==> src/rtl/turn_timer.sv <==
// Player-turn countdown timer: counts TURN_SECONDS whole seconds while en is high,
// raises timeout when the turn runs out and shows remaining seconds as two BCD digits.
module turn_timer #(
    parameter int CLK_HZ       = 50_000_000,
    parameter int TURN_SECONDS = 15
) (
    input  logic       clk,
    input  logic       rst,
    input  logic       en,
    output logic       timeout,
    output logic       running,
    output logic       sec_tick,
    output logic [3:0] secs_tens,
    output logic [3:0] secs_ones
);

    localparam int              PW        = (CLK_HZ > 1) ? $clog2(CLK_HZ) : 1;
    localparam logic [PW-1:0]   PRESC_MAX = PW'(CLK_HZ - 1);
    localparam logic [6:0]      SECS_INIT = 7'(TURN_SECONDS);

    typedef enum logic [1:0] {
        IDLE    = 2'd0,
        RUN     = 2'd1,
        EXPIRED = 2'd2
    } state_t;

    state_t        state, state_next;
    logic [PW-1:0] presc, presc_next;
    logic [6:0]    secs, secs_next;
    logic          tick_next;

    // NOTE: sequential state uses non-blocking assignments so every register samples pre-edge values.
    always_ff @(posedge clk or posedge rst) begin
        if (rst) begin
            state    <= IDLE;
            presc    <= '0;
            secs     <= SECS_INIT;
            sec_tick <= 1'b0;
        end else begin
            state    <= state_next;
            presc    <= presc_next;
            secs     <= secs_next;
            sec_tick <= tick_next;
        end
    end

    // NOTE: every output of this block gets a default first, so no path can infer a latch.
    always_comb begin
        state_next = state;
        presc_next = presc;
        secs_next  = secs;
        tick_next  = 1'b0;
        unique case (state)
            IDLE: begin
                secs_next  = SECS_INIT;
                presc_next = '0;
                if (en) state_next = RUN;
            end
            RUN: begin
                if (!en) begin
                    // Turn ended early: abandon the count without a tick or timeout.
                    state_next = IDLE;
                    secs_next  = SECS_INIT;
                    presc_next = '0;
                end else if (presc == PRESC_MAX) begin
                    presc_next = '0;
                    tick_next  = 1'b1;
                    if (secs <= 7'd1) begin
                        secs_next  = '0;
                        state_next = EXPIRED;
                    end else begin
                        secs_next = secs - 7'd1;
                    end
                end else begin
                    presc_next = presc + 1'b1;
                end
            end
            EXPIRED: begin
                secs_next  = '0;
                presc_next = '0;
                if (!en) begin
                    state_next = IDLE;
                    secs_next  = SECS_INIT;
                end
            end
            default: begin
                state_next = IDLE;
                secs_next  = SECS_INIT;
                presc_next = '0;
            end
        endcase
    end

    assign timeout   = (state == EXPIRED);
    assign running   = (state == RUN);
    assign secs_tens = 4'(secs / 7'd10);
    assign secs_ones = 4'(secs % 7'd10);

endmodule

==> config.mk <==
export PLATFORM = ihp-sg13g2
export DESIGN_NAME = turn_timer
export DESIGN_NICKNAME = d
export VERILOG_FILES = /design/src/rtl/turn_timer.sv
export SDC_FILE = /design/constraint.sdc
export NUM_CORES = 1
export LEC_CHECK = 0
export BUFFER_PORTS_ARGS = -buffer_cell sg13g2_buf_4
export CAP_MARGIN = 10
export CORE_ASPECT_RATIO = 1.1
export CORE_UTILIZATION = 55
export CTS_CLUSTER_DIAMETER = 150
export CTS_CLUSTER_SIZE = 5
export DETAILED_ROUTE_END_ITERATION = 7
export GPL_TIMING_DRIVEN = 0
export PLACE_DENSITY = 0.75
export SYNTH_ARGS = -nofsm -noshare
export SYNTH_HDL_FRONTEND = slang
export SYNTH_SLANG_ARGS = --single-unit
==> constraint.sdc <==
create_clock -name clk -period 2.1 [get_ports clk]
set_input_delay 0.42 -clock clk [delete_from_list [all_inputs] [get_ports clk]]
set_output_delay 0.42 -clock clk [all_outputs]
set_load 0.01 [all_outputs]
* Yosys cells after proc, flatten, opt, wreduce, memory -nomap -nowiden
Cells that the tools add are included.
** Cells by class
- Div/mod/pow operators :: 2
- Mux-type cells :: 17
- Equality and inequality tests :: 7
- $lt $le $gt $ge :: 1
- Add/sub/neg operators :: 2
- Reduce and logical (&&, ||, !) cells :: 2
** Operators with widths (count)
- 2-to-1 mux 26 bit :: 3
- adder 26 x 1 -> 26 bit (second input constant) :: 1
- == test 26 bit (second input constant) :: 1
- 2-to-1 mux 7 bit :: 3
- one-hot mux 7 bit (2 select lines) :: 1
- 2-to-1 mux 2 bit :: 5
- divider 7 x 4 -> 7 bit (second input constant) :: 1
- less-or-equal comparator 7 x 1 -> 1 bit (second input constant) :: 1
- remainder unit 7 x 4 -> 7 bit (second input constant) :: 1
- subtractor 7 x 1 -> 7 bit (second input constant) :: 1
- inequality test 3 x 2 -> 1 bit (second input constant) :: 2
- one-hot mux 2 bit (3 select lines) :: 1
- 2-to-1 mux 4 bit :: 1
- inequality test 2 bit (second input constant) :: 2
- AND reduction 4 bit :: 1
- 2-to-1 mux 1 bit :: 3
- == test 2 x 1 -> 1 bit (second input constant) :: 1
- == test 2 bit (second input constant) :: 1
- logical NOT 2 bit :: 1
** Storage, ports and cells
- Logic and storage cells :: 35
- Output and inout port bits :: 11
- Flip-flop bits (word level) :: 36
- Input bits :: 3

* Depth between registers and ports, before layout
Gate-level depths: netlist (run 1).
- Word-level depth :: 5
- Gate-level depth with buffers :: 8
- Gate-level depth less buffers :: 6

* Least setup slack after synthesis (run 1)
Ideal clock, no wire load.
- Kind :: reg-to-output
- Start point :: register secs[4]
- End point :: output port secs_ones[1]
- Data required time :: 1680 ps
- Cell stages (with the launch flop) :: 6
- Arrival time :: 920 ps
- Path buffers :: 1
- Slack :: 760 ps
- Cell sequence :: dfrbpq_1 > buf_1 > nor2b_1 > nand3_1 > and3_1 > o21ai_1
** On the way
- Cells in the longest elaborated chain, start to end :: 1
** Ends and longest elaborated chain
- start, declared :: RTL line 29 : logic [6:0] secs, secs_next;
- start signal, assigned :: RTL line 42 : secs <= secs_next;
- remainder unit 7 x 4 -> 7 bit :: RTL line 97 : assign secs_ones = 4'(secs % 7'd10);
- end, declared :: RTL line 14 : output logic [3:0] secs_ones
No other way between the ends.

* Worst setup path after layout (run 1)
- Start point :: register secs[6]
- End point :: output port secs_tens[0]
** On the way
- Cells in the longest elaborated chain, start to end :: 1
** Ends and longest elaborated chain
- divider 7 x 4 -> 7 bit :: RTL line 96 : assign secs_tens = 4'(secs / 7'd10);
- end, declared :: RTL line 13 : output logic [3:0] secs_tens,
No other way between the ends.

==> summary.md, run 1 <==
| Metric | Value |
|---|---|
| CP max stage delay | about 180 ps |
| Worst Tran Pin Value | between 400 and 500 ps |
| Clock latency on the worst-skew pair | between 200 and 250 ps |
| Fillers | 375 |
| Critical path class | flop to output port |
| Overflow after GRT | 0 |
| DR WL Metal3 | 2.975 mm |
| Worst clock skew | around 3.4 ps |
| Post-layout util | 0.6484 |
| Slew margin rel. | 0.8296 |
| Nets | between 300 and 400 |
| Vias post-DR | about 2100 |
| CTS tree | built |
| Vias in the first global route | 2079 |
| Sequential area share after synthesis | 0.4226 |
| Tmin final | about 1900 ps |
| Tap cells | 0 |
| Routed Antenna Nets | 0 |
| First-pass iteration count of the detailed router | 4 |
| R2r endpoint | presc[15]$_DFF_PP0_ |
| Clock Pin Slew Worst Setup and Hold Paths | around 40 ps |
| # hold bufs at CTS | 0 |
| Initial antenna violation count | 0 |
| Tcrit/Tclk final | 0.9262 |
| First-pass GRT wire length | 12.61 mm |
| IO Pins | 14 |
| Die Y | around 130 um |
| Antenna diodes | 0 |
| Critical path launch point type | flop |
| Library cells used by synthesis | 31 |
| Clock buffer depth | 2 |
| Crit end category | output port |
| Crit-path max FO | 8 |
| Initial drt markers | between 100 and 150 |
| Critical Path Sink | secs_tens[0] |
| Required time of the critical path | between 1500 and 2000 ps |
| Cell Area, Placed | approximately 4500 um^2 |
| Fmax achieved | around 0.51 GHz |
| CTS sink count | 36 |
| Ratio of cells with drive above 1 in the final layout | 0.09394 |
| Routability cong. | between 0.4 and 0.5 |
| Cell mode on critical path | buf_1 |
| Final setup fails | 0 |
| Metal4 WL | between 200 and 250 um |
| Outcome | finished clean |
| Synth Warn # | 1 |
| Leakage | approximately 180 nW |
| Worst-path cell chain | buf_1, buf_1, buf_1, buf_2, nor3_1, a21o_1, a221oi_1, o21ai_1, buf_4 |
| Start of the worst register-to-register path | presc[20]$_DFF_PP0_ |
| Via density | approximately 6.4 |
| DR WL/cell | 22.36 um |
| Max-fanout violation count | 0 |
| Worst r2r path cells | 8 |
| Largest net degree at the start of global routing | 9 |
| Total Wirelength | ~7.4 mm |
| I/O Buffers | 13 |
| Global Route Usage Sum | 0.07423 |
| Cell area power density | between 200 and 300 nW/um^2 |
| Core area | 7178 um^2 |
| Final number of max-transition violations | 0 |
| RSZ-0062 raised after global routing | no |
| Multi-input gate area | 2190 um^2 |
| Hold Path Class | flop to flop |
| Chip Width | about 120 um |
| DRC Markers | 0 |
| Clock root cell | buf_4 |
| Rows | 23 |
| Syn Inst Count | roughly 290 |
| H-tree Lvls | 3 |
| Synth Register Bits | 36 |
| Cell Area, Synth | 4173 um^2 |
| Final hold viol count | 0 |
| Hpwl dp | 5.623 mm |
| Die area | around 15000 um^2 |
| Setup TNS Final | 0 ps |
| Commonest non-fill, non-tap cell in the layout | nor2_1 |
| WP data arrival | around 1500 ps |
| Layout Area Growth over Synthesis | 11.52% |
| Average cell area after synthesis | 14.64 um^2 |
| Max Cap Violations | 0 |
| Most frequent cells in the layout | nor2_1, dfrbpq_1, buf_1 |
| Sequential cell area | roughly 1800 um^2 |
| CP startpoint | secs[6]$_DFFE_PP0P_ |
| Most used flip-flop cell after synthesis | dfrbpq_1 |
| Design Area, Final | ~4700 um^2 |
| Flop-to-flop setup slack | roughly 440 ps |
| Peak supply drop | 0.001770 V |
| WL Metal2 | around 4.2 mm |
| Post-synth net total | between 200 and 300 |
| Starting Density | 0.5814 |
| Total CTS buffers | 9 |
| Slowest-stage cell, CP | dfrbpq_1 |
[through the flow]
| stage | power (mW) | instances | setup slack, ps | hold WS, ps |
|---|---|---|---|---|
| 5_1_grt | 1.370 | 330 | 4.191 | 293.3 |
| 6_report | 1.324 | 330 | 155.0 | 268.0 |
| 3_5_place_dp | 1.017 | 317 | 326.3 | 262.9 |
| 3_3_place_gp | 1.012 | 298 | 526.7 | 261.6 |
| 4_1_cts | 1.336 | 330 | 69.63 | 272.2 |
| 2_1_floorplan | 0.9902 | 285 | 759.5 | 246.1 |
[per-layer routing]
layer	vias to the layer above	part of all wire	GRT usage
Metal4	0	0.034	0
Metal1	1094	-	-
Metal2	973	0.56	0.2055
Metal3	41	0.40	0.1048
Metal5	-	0	0
[worst min path at each step]
stage	cells after the start	slack, ps	endpoint	from
4_1_cts	1	270	state[0]$_DFFE_PP0P_	state[1]$_DFFE_PP0P_
2_1_floorplan	1	250	state[0]$_DFFE_PP0P_	state[1]$_DFFE_PP0P_
6_report	1	270	state[0]$_DFFE_PP0P_	state[1]$_DFFE_PP0P_
3_5_place_dp	1	260	state[0]$_DFFE_PP0P_	state[1]$_DFFE_PP0P_
3_3_place_gp	1	260	state[0]$_DFFE_PP0P_	state[1]$_DFFE_PP0P_
5_1_grt	1	290	state[0]$_DFFE_PP0P_	state[1]$_DFFE_PP0P_
[power breakdown]
group | switching (mW) | total (mW) | internal, mW
registers | 0.00352 | 0.935 | 0.932
clock network | 0.155 | 0.318 | 0.162
logic | 0.0429 | 0.0707 | 0.0278
[cell usage after synthesis (4+ instances only)]
cell type	number	area (um^2)
nand2b_1	10	90.72
nor4_1	6	65.32
dfrbpq_1	36	1764
buf_1	12	87.09
nand3_1	18	163.3
xor2_1	16	232.2
inv_1	14	76.20
nand2_1	16	116.1
nor2b_1	6	54.43
nor2_1	43	312.1
a21o_1	4	50.80
nor3_1	14	127.0
a21oi_1	11	99.79
or2_1	5	45.36
and3_1	6	76.20
nand4_1	7	76.20
a221oi_1	5	72.58
xnor2_1	12	174.2
o21ai_1	23	208.7
[sequential cells by signal, summed over array words and instances, names as in the netlist]
| signal | flops |
|---|---|
| sec_tick | 1 |
| state | 2 |
| presc | 26 |
| secs | 7 |
[critical path, delay by kind of cell, from the launching register on]
family,cells,cell delay [ps]
AO/OA/AOI/OAI,3,370
buffers and inverters,5,680
AND/OR/NAND/NOR,1,60
flip-flops,1,180
[kinds of logic after synthesis]
family                 count (synthesis)  synth area share
AO/OA/AOI/OAI                         44            0.1061
XOR/XNOR                              28           0.09739
buffers and inverters                 31           0.05261
flip-flops                            36            0.4226
multiplexers                           3           0.01304
AND/OR/NAND/NOR                      143            0.3083
[layout make-up]
| class | instances | area share |
|---|---|---|
| multi-input cells | 218 | 0.4706 |
| flip-flops and latches | 36 | 0.3789 |
| clock inverters | 4 | 0.004678 |
| plain buffers | 17 | 0.03080 |
| clock buffers | 9 | 0.02807 |
| repair buffers | 32 | 0.07057 |
| inverters | 14 | 0.01637 |
[timing repair]
action	4_1_cts	5_1_grt
gates resized for setup	0	1
setup buffers	0	0
setup endpoints to repair	0	2
Power figures use the tool's default switching activity.
==> run 2, diff against run 1 <==
Settings changed: ABC_AREA set to 1, CTS_CLUSTER_DIAMETER 150 to 40, PLACE_DENSITY 0.75 to 0.76.
==> run 2 against run 1 <==
Effect of this change: the run now ends with negative setup slack unresolved; critical endpoint is now secs_ones[3]; largest power group unchanged; synthesized area shrank 18%; count of clock-buffer cells in the layout unchanged; critical path depth increased by 5.
==> summary.md, run 2 <==
| Metric | Value |
|---|---|
| Outcome | complete, but fails checks (was finished clean) |
| Failing checks | negative setup slack |
| Worst setup slack after layout | -5.547 ps (was 155.0 ps) |
| Compound-Gate Fraction of Synth Area | 0.06021 (was 0.1061) |
| Hold Path Class | flop to flop (unchanged) |
| Tap cells | 0 (unchanged) |
| Ranking of synthesized cells by area | dfrbpq_1, nor2_1, nand2_1 (was dfrbpq_1, nor2_1, xor2_1) |
| Ratio of cells with drive above 1 in the final layout | 0.1731 (was 0.09394) |
| First-pass iteration count of the detailed router | 4 (unchanged) |
| Total Wirelength | 6.038 mm (was 7.380 mm) |
| Metal4 WL | 217 um (was 248 um) |
| Post-synth top area share | 0.5135 (was 0.4226) |
| Clock latency on the worst-skew pair | 230 ps (was 220 ps) |
| First-pass GRT wire length | 9.129 mm (was 12.61 mm) |
| H-tree Lvls | 3 (unchanged) |
| Initial drt markers | 113 (was 121) |
| Biggest register | presc (unchanged) |
| Most used flip-flop cell after synthesis | dfrbpq_1 (unchanged) |
| Vias in the first global route | 1638 (was 2079) |
| Metal3 usage | 0.09291 (was 0.1048) |
| Routability cong. | 0.4525 (was 0.4355) |
| I/O Buffers | 13 (unchanged) |
| Synth Register Bits | 36 (unchanged) |
| Global Route Metal2 Usage | 0.1719 (was 0.2055) |
| Largest net degree at the start of global routing | 9 (unchanged) |
| Cell with the most instances after synthesis | nor2_1 (unchanged) |
| Cells after DPL | 261 (was 317) |
| Post-synthesis simple-gate area fraction | 0.3539 (was 0.3083) |
| Sequential area share after synthesis | 0.5135 (was 0.4226) |
| Peak supply drop | 0.003285 V (was 0.001770 V) |
| Library cells used by synthesis | 24 (was 31) |
| Synth Warn # | 1 (unchanged) |
| Post-Layout Cell Count | 312 (was 330) |
| Via density | 5.689 (was 6.388) |
| Clock Pin Slew Worst Setup and Hold Paths | 40 ps (about the same) |
| RSZ-0062 raised after global routing | yes (was no) |
| Average cell area after synthesis | 14.31 um^2 (was 14.64 um^2) |
| Crit end category | output port (unchanged) |
| Leakage | 131.4 nW (was 175.3 nW) |
| Commonest cells in the netlist | nor2_1, dfrbpq_1, inv_1 (was nor2_1, dfrbpq_1, o21ai_1) |
| Starting Density | 0.5778 (was 0.5814) |
| Crit-path max FO | 5 (was 8) |
| XOR/XNOR Fraction of Synth Area | 0.008452 (was 0.09739) |
| Commonest non-fill, non-tap cell in the layout | buf_1 (was nor2_1) |
| Final hold viol count | 0 (unchanged) |
| DR WL/cell | 19.35 um (was 22.36 um) |
| Tot Pwr | 1.796 mW (was 1.324 mW) |
| Tcrit/Tclk final | 1.003 (was 0.9262) |
| Slew margin rel. | 0.9101 (was 0.8296) |
| Area leader, netlist | dfrbpq_1 (unchanged) |
| Max-fanout violation count | 0 (unchanged) |
| Cell mode on critical path | nand2_2 (was buf_1) |
| DRC Markers | 0 (unchanged) |
| Hpwl dp | 4.113 mm (was 5.623 mm) |
| Top flop regs | presc (26), secs (7), state (2) (unchanged) |
| Vias post-DR | 1775 (was 2108) |
| Required time of the critical path | 1680 ps (about the same) |
| Nets | 313 (was 331) |
| Total CTS buffers | 9 (unchanged) |
| Worst-path cell chain | nand3_1, o21ai_1, nand2b_1, nand2_2, nand2_2, xnor2_1, nand2_2, nand2_2, a21oi_2, o21ai_1, buf_1, nand2b_1, and3_1, buf_8 (was buf_1, buf_1, buf_1, buf_2, nor3_1, a21o_1, a221oi_1, o21ai_1, buf_4) |
| CTS tree | built (unchanged) |
| Global Route Usage Sum | 0.06358 (was 0.07423) |
| Clock buffer depth | 2 (unchanged) |
| Most frequent cells in the layout | buf_1, nor2_1, inv_1 (was nor2_1, dfrbpq_1, buf_1) |
| Max FFs per register | 26 (unchanged) |
| Max Cap Violations | 0 (unchanged) |
| Critical path launch point type | flop (unchanged) |
| Final setup fails | 1 (was 0) |
| Die area | 13010 um^2 (was 14920 um^2) |
| # hold bufs at CTS | 0 (unchanged) |
| Routed Antenna Nets | 0 (unchanged) |
| Core area | 5944 um^2 (was 7178 um^2) |
| CP max stage delay | 210 ps (was 180 ps) |
| Antenna diodes | 0 (unchanged) |
| WP data arrival | 1690 ps (was 1520 ps) |
| Clock root cell | buf_4 (unchanged) |
| Syn Inst Count | 240 (was 285) |
| Die Y | 117.9 um (was 126.4 um) |
| IO Pins | 14 (unchanged) |
| Chip Width | 110.3 um (was 118.1 um) |
| Post-synth net total | 243 (was 288) |
| Overflow after GRT | 0 (unchanged) |
| Cell area power density | 428.0 nW/um^2 (was 284.4 nW/um^2) |
| Mux contribution to synthesized area | 0 (was 0.01304) |
| WL Metal2 | 3.406 mm (was 4.156 mm) |
| Fmax achieved | 0.4749 GHz (was 0.5141 GHz) |
| Cell Area, Synth | 3435 um^2 (was 4173 um^2) |
| GR peak layer | Metal2 (unchanged) |
| Worst Tran Pin Value | 225.4 ps (was 427.3 ps) |
| Initial antenna violation count | 0 (unchanged) |
| Tmin final | 2106 ps (was 1945 ps) |
| Combinational family with the most area after synthesis | simple AND/OR/NAND/NOR gates (unchanged) |
| Slowest-stage cell, CP | dfrbpq_2 (was dfrbpq_1) |
| Layout Area Growth over Synthesis | 22.19% (was 11.52%) |
| Critical path class | flop to output port (unchanged) |
| Global-route track usage on Metal4 | 0 (unchanged) |
| DR WL Metal3 | 2.414 mm (was 2.975 mm) |
| Post-layout util | 0.7060 (was 0.6484) |
| Final number of max-transition violations | 0 (unchanged) |
| CTS sink count | 36 (unchanged) |
| Rows | 21 (was 23) |
| Min Hold Slack | 306.0 ps (was 268.0 ps) |
| Worst clock skew | 4.573 ps (was 3.360 ps) |
[run 2: changes by cell type after synthesis, moves of 8 or more]
| cell | delta |
|---|---|
| buf_1 | -8 |
| nand3_1 | -9 |
| inv_1 | +21 |
| nor3_1 | +8 |
| xnor2_1 | -10 |
| xor2_1 | -16 |
| nand2_1 | +13 |
| o21ai_1 | -9 |
[run 2: where the power goes]
| group | internal, mW | switching, mW |
|---|---|---|
| logic | 0.185 | 0.248 |
| clock network | 0.162 | 0.159 |
| registers | 1.01 | 0.0324 |
[run 2: critical path: cells and delay by family (launching register included)]
family,cells,cell delay [ps]
and+or+nand+nor,8,680
AOI/OAI and AO/OA,3,270
DFF,1,210
buffers and inverters,2,180
xor gates and xnor gates,1,120
[run 2: area by class of cell]
| class | instances | area (um^2) |
|---|---|---|
| clock buffers | 9 | 130.6 |
| repair buffers | 59 | 533.4 |
| inverters | 35 | 196.0 |
| multi-input cells | 165 | 1513 |
| fillers | 282 | 1747 |
| flip-flops and latches | 36 | 1773 |
| plain buffers | 4 | 29.03 |
| clock inverters | 4 | 21.77 |
[run 2: final timing paths]
check	from	end	slack (ps)	depth (start not counted)
setup / recovery	secs[6]$_DFFE_PP0P_	secs_ones[3]	-6	14
hold / removal	presc[3]$_DFF_PP0_	presc[3]$_DFF_PP0_	310	2
setup reg to reg	presc[1]$_DFF_PP0_	presc[8]$_DFF_PP0_	60	22
hold reg to reg	presc[3]$_DFF_PP0_	presc[3]$_DFF_PP0_	310	2
max in group asynchronous	rst	presc[22]$_DFF_PP0_	1150	4
min in group asynchronous	rst	presc[18]$_DFF_PP0_	630	3
[run 2: timing repair]
item	in CTS	in global routing
gates resized for setup	9	15
setup buffers	7	31
endpoints found under the setup margin	4	8
pin swaps	4	12
gates cloned	0	0
[run 2: stage by stage]
step	instance area (um^2)	setup TNS, ps	setup WS, ps
6_report	4197	-5.547	-5.547
5_1_grt	4197	-446.3	-104.5
4_1_cts	3914	0	5.939
3_5_place_dp	3681	0	82.32
3_3_place_gp	3623	0	109.6
2_1_floorplan	3435	0	274.5
[run 2: layer usage]
layer,share of wire,up-vias
Metal1,-,949
Metal2,0.56,771
Metal3,0.40,55
Metal4,0.036,0
Metal5,0,-
[run 2: cell families after synthesis]
logic type / after synthesis
XOR/XNOR: 2
buffers and inverters: 39
AO/OA/AOI/OAI: 22
flip-flops: 36
AND/OR/NAND/NOR: 141
==> run 3, diff against run 2 <==
Settings changed: SKIP_CTS_REPAIR_TIMING set to 1.
==> run 3 against run 2 <==
Effect of this change: the flow still finishes with violations (negative setup slack); design area is 1.4% lower; global-route usage is 0.13 points lower; sequential share of layout area is 0.55 points higher; critical path depth is 3 higher; routed wire length stayed put; critical path type unchanged; critical endpoint is now secs_ones[2]; largest power group unchanged.
==> summary.md, run 3 (same netlist as run 2, synthesis figures left out) <==
| Metric | Value |
|---|---|
| Max Cap Violations | 0 (unchanged) |
| Worst setup slack after layout | -20.65 ps (was -5.547 ps) |
| Core area | 5944 um^2 (unchanged) |
| Worst-path cell chain | nand3_1, o21ai_1, nand2b_1, nand2_1, nand2_2, xnor2_1, nand2_2, nand2_2, a21oi_2, nor2_2, nand2_2, nand2_2, nand2b_1, nand2_2, nand2b_1, nand2_1, buf_4 (was nand3_1, o21ai_1, nand2b_1, nand2_2, nand2_2, xnor2_1, nand2_2, nand2_2, a21oi_2, o21ai_1, buf_1, nand2b_1, and3_1, buf_8) |
| Antenna diodes | 0 (unchanged) |
| Clock latency on the worst-skew pair | 230 ps (about the same) |
| Critical path launch point type | flop (unchanged) |
| Outcome | complete, but fails checks (unchanged) |
| Routed Antenna Nets | 0 (unchanged) |
| Tap cells | 0 (unchanged) |
| Cell mode on critical path | nand2_2 (unchanged) |
| Flop-to-flop setup slack | 70 ps (was 60 ps) |
| Critical path class | flop to output port (unchanged) |
| Final hold viol count | 0 (unchanged) |
| Tmin final | 2121 ps (was 2106 ps) |
| Worst Tran Pin Value | 226.3 ps (was 225.4 ps) |
| Slowest-stage cell, CP | dfrbpq_2 (unchanged) |
| Max FFs per register | 26 (unchanged) |
| Rows | 21 (unchanged) |
| Hold Path Sink | presc[3]$_DFF_PP0_ (unchanged) |
| I/O Buffers | 13 (unchanged) |
| Die area | 13010 um^2 (unchanged) |
| Cell Area, Placed | 3681 um^2 (unchanged) |
| Tot Pwr | 1.786 mW (was 1.796 mW) |
| Hpwl dp | 4.113 mm (unchanged) |
| Worst Hold Launch | presc[3]$_DFF_PP0_ (unchanged) |
| Total CTS buffers | 9 (unchanged) |
| Vias in the first global route | 1616 (was 1638) |
| Starting Density | 0.5778 (unchanged) |
| RSZ-0062 raised after global routing | yes (unchanged) |
| Pre-CTS WS | 82.32 ps (unchanged) |
| Clock Pin Slew Worst Setup and Hold Paths | 40 ps (about the same) |
| CP bufs+invs | 1 (was 2) |
| Leakage | 134.3 nW (was 131.4 nW) |
| R2r endpoint | presc[8]$_DFF_PP0_ (unchanged) |
| First-pass iteration count of the detailed router | 4 (unchanged) |
| Tcrit/Tclk final | 1.010 (was 1.003) |
| Post-layout util | 0.6963 (was 0.7060) |
| Max-fanout violation count | 0 (unchanged) |
| WP data arrival | 1700 ps (was 1690 ps) |
| Clock root cell | buf_4 (unchanged) |
| Clock buffer depth | 2 (unchanged) |
| Design Area, Final | 4139 um^2 (was 4197 um^2) |
| Largest net degree at the start of global routing | 9 (unchanged) |
| Biggest register | presc (unchanged) |
| Via density | 5.756 (was 5.689) |
| DRC Markers | 0 (unchanged) |
| Initial antenna violation count | 0 (unchanged) |
| Failing checks | negative setup slack (unchanged) |
| Chip Width | 110.3 um (unchanged) |
| CTS tree | built (unchanged) |
| Most frequent cells in the layout | buf_1, nor2_1, inv_1 (unchanged) |
| Required time of the critical path | 1680 ps (about the same) |
| H-tree Lvls | 3 (unchanged) |
| Vias post-DR | 1767 (was 1775) |
| Worst r2r path cells | 22 (unchanged) |
| Worst clock skew | 4.453 ps (was 4.573 ps) |
| Routability cong. | 0.4525 (unchanged) |
| Crit-path max FO | 5 (unchanged) |
| Start of the worst register-to-register path | presc[1]$_DFF_PP0_ (unchanged) |
| Hold Path Class | flop to flop (unchanged) |
| Fmax achieved | 0.4716 GHz (was 0.4749 GHz) |
| DR WL/cell | 19.67 um (was 19.35 um) |
| CP startpoint | secs[6]$_DFFE_PP0P_ (unchanged) |
| WHS Path Cells | 2 (unchanged) |
| Delay-heaviest family, CP | simple AND/OR/NAND/NOR gates (unchanged) |
| Initial drt markers | 114 (was 113) |
| CTS sink count | 36 (unchanged) |
| IO Pins | 14 (unchanged) |
| Layout Area Growth over Synthesis | 20.50% (was 22.19%) |
| Nets | 308 (was 313) |
| Ratio of cells with drive above 1 in the final layout | 0.1564 (was 0.1731) |
| Die Y | 117.9 um (unchanged) |
| Global Route Usage Sum | 0.06231 (was 0.06358) |
| CP max stage delay | 210 ps (about the same) |
| First-pass GRT wire length | 8.935 mm (was 9.129 mm) |
| Peak supply drop | 0.003281 V (was 0.003285 V) |
| Crit end category | output port (unchanged) |
| Cells after DPL | 261 (unchanged) |
| Commonest non-fill, non-tap cell in the layout | buf_1 (unchanged) |
| Cell area power density | 431.5 nW/um^2 (was 428.0 nW/um^2) |
| Post-Layout Cell Count | 307 (was 312) |
| Total Wirelength | 6.038 mm (unchanged) |
| Final setup fails | 2 (was 1) |
| Slew margin rel. | 0.9098 (was 0.9101) |
| Final number of max-transition violations | 0 (unchanged) |
| Overflow after GRT | 0 (unchanged) |
| Top flop regs | presc (26), secs (7), state (2) (unchanged) |
-- run 3: cell count changes in the layout (fill, tap and decap cells not counted), sizes merged --
cell	change
buf	-5
-- run 3: report_power, final --
part	total (mW)	internal, mW	switching [mW]
Combinational	0.423	0.179	0.244
Sequential	1.04	1.01	0.0322
Clock	0.322	0.162	0.159
Total	1.79	1.35	0.435
-- run 3: through the flow --
stage                     hold slack (ps)  TNS, ps
after floorplan                     257.9        0
after global placement              274.2        0
after detailed placement            280.2        0
after CTS                           293.0   -382.9
after global routing                318.4   -638.0
final                               306.1   -38.01
-- run 3: worst reg2reg max path: stages (launching register included) --
cell	delay (ps)
dfrbpq_2	200
nand2_2	70
nor3_2	120
nand4_1	130
buf_2	120
nor3_2	120
buf_1	100
buf_1	60
buf_1	60
buf_1	70
buf_1	70
buf_1	70
buf_1	80
buf_1	80
buf_1	70
buf_1	70
buf_1	70
buf_1	60
buf_1	60
buf_1	70
buf_1	70
buf_1	70
nor3_1	40
-- run 3: worst max-delay path by stage --
stage	cells past startpoint	slack, ps	endpoint
after floorplan	17	270	secs_ones[2]
after global placement	18	110	secs_ones[2]
after detailed placement	18	80	secs_ones[2]
after CTS	18	-180	secs_ones[2]
after global routing	17	-140	secs_ones[2]
final	17	-20	secs_ones[2]
-- run 3: layer usage --
metal	global-route usage	wire length [um]	vias up
Metal1	-	-	938
Metal3	0.09264	2402	71
Metal5	0	4	-
Metal4	0	280	2
Metal2	0.1664	3350	756
-- run 3: area by class of cell --
cell class                 instances  area (um^2)
clock inverter                     4        21.77
fill                             285         1805
buffer                             4        29.03
timing repair buffer              54        497.1
clock buffer                       9        130.6
sequential                        36         1771
inverter                          35        196.0
multi-input combinational        165         1493
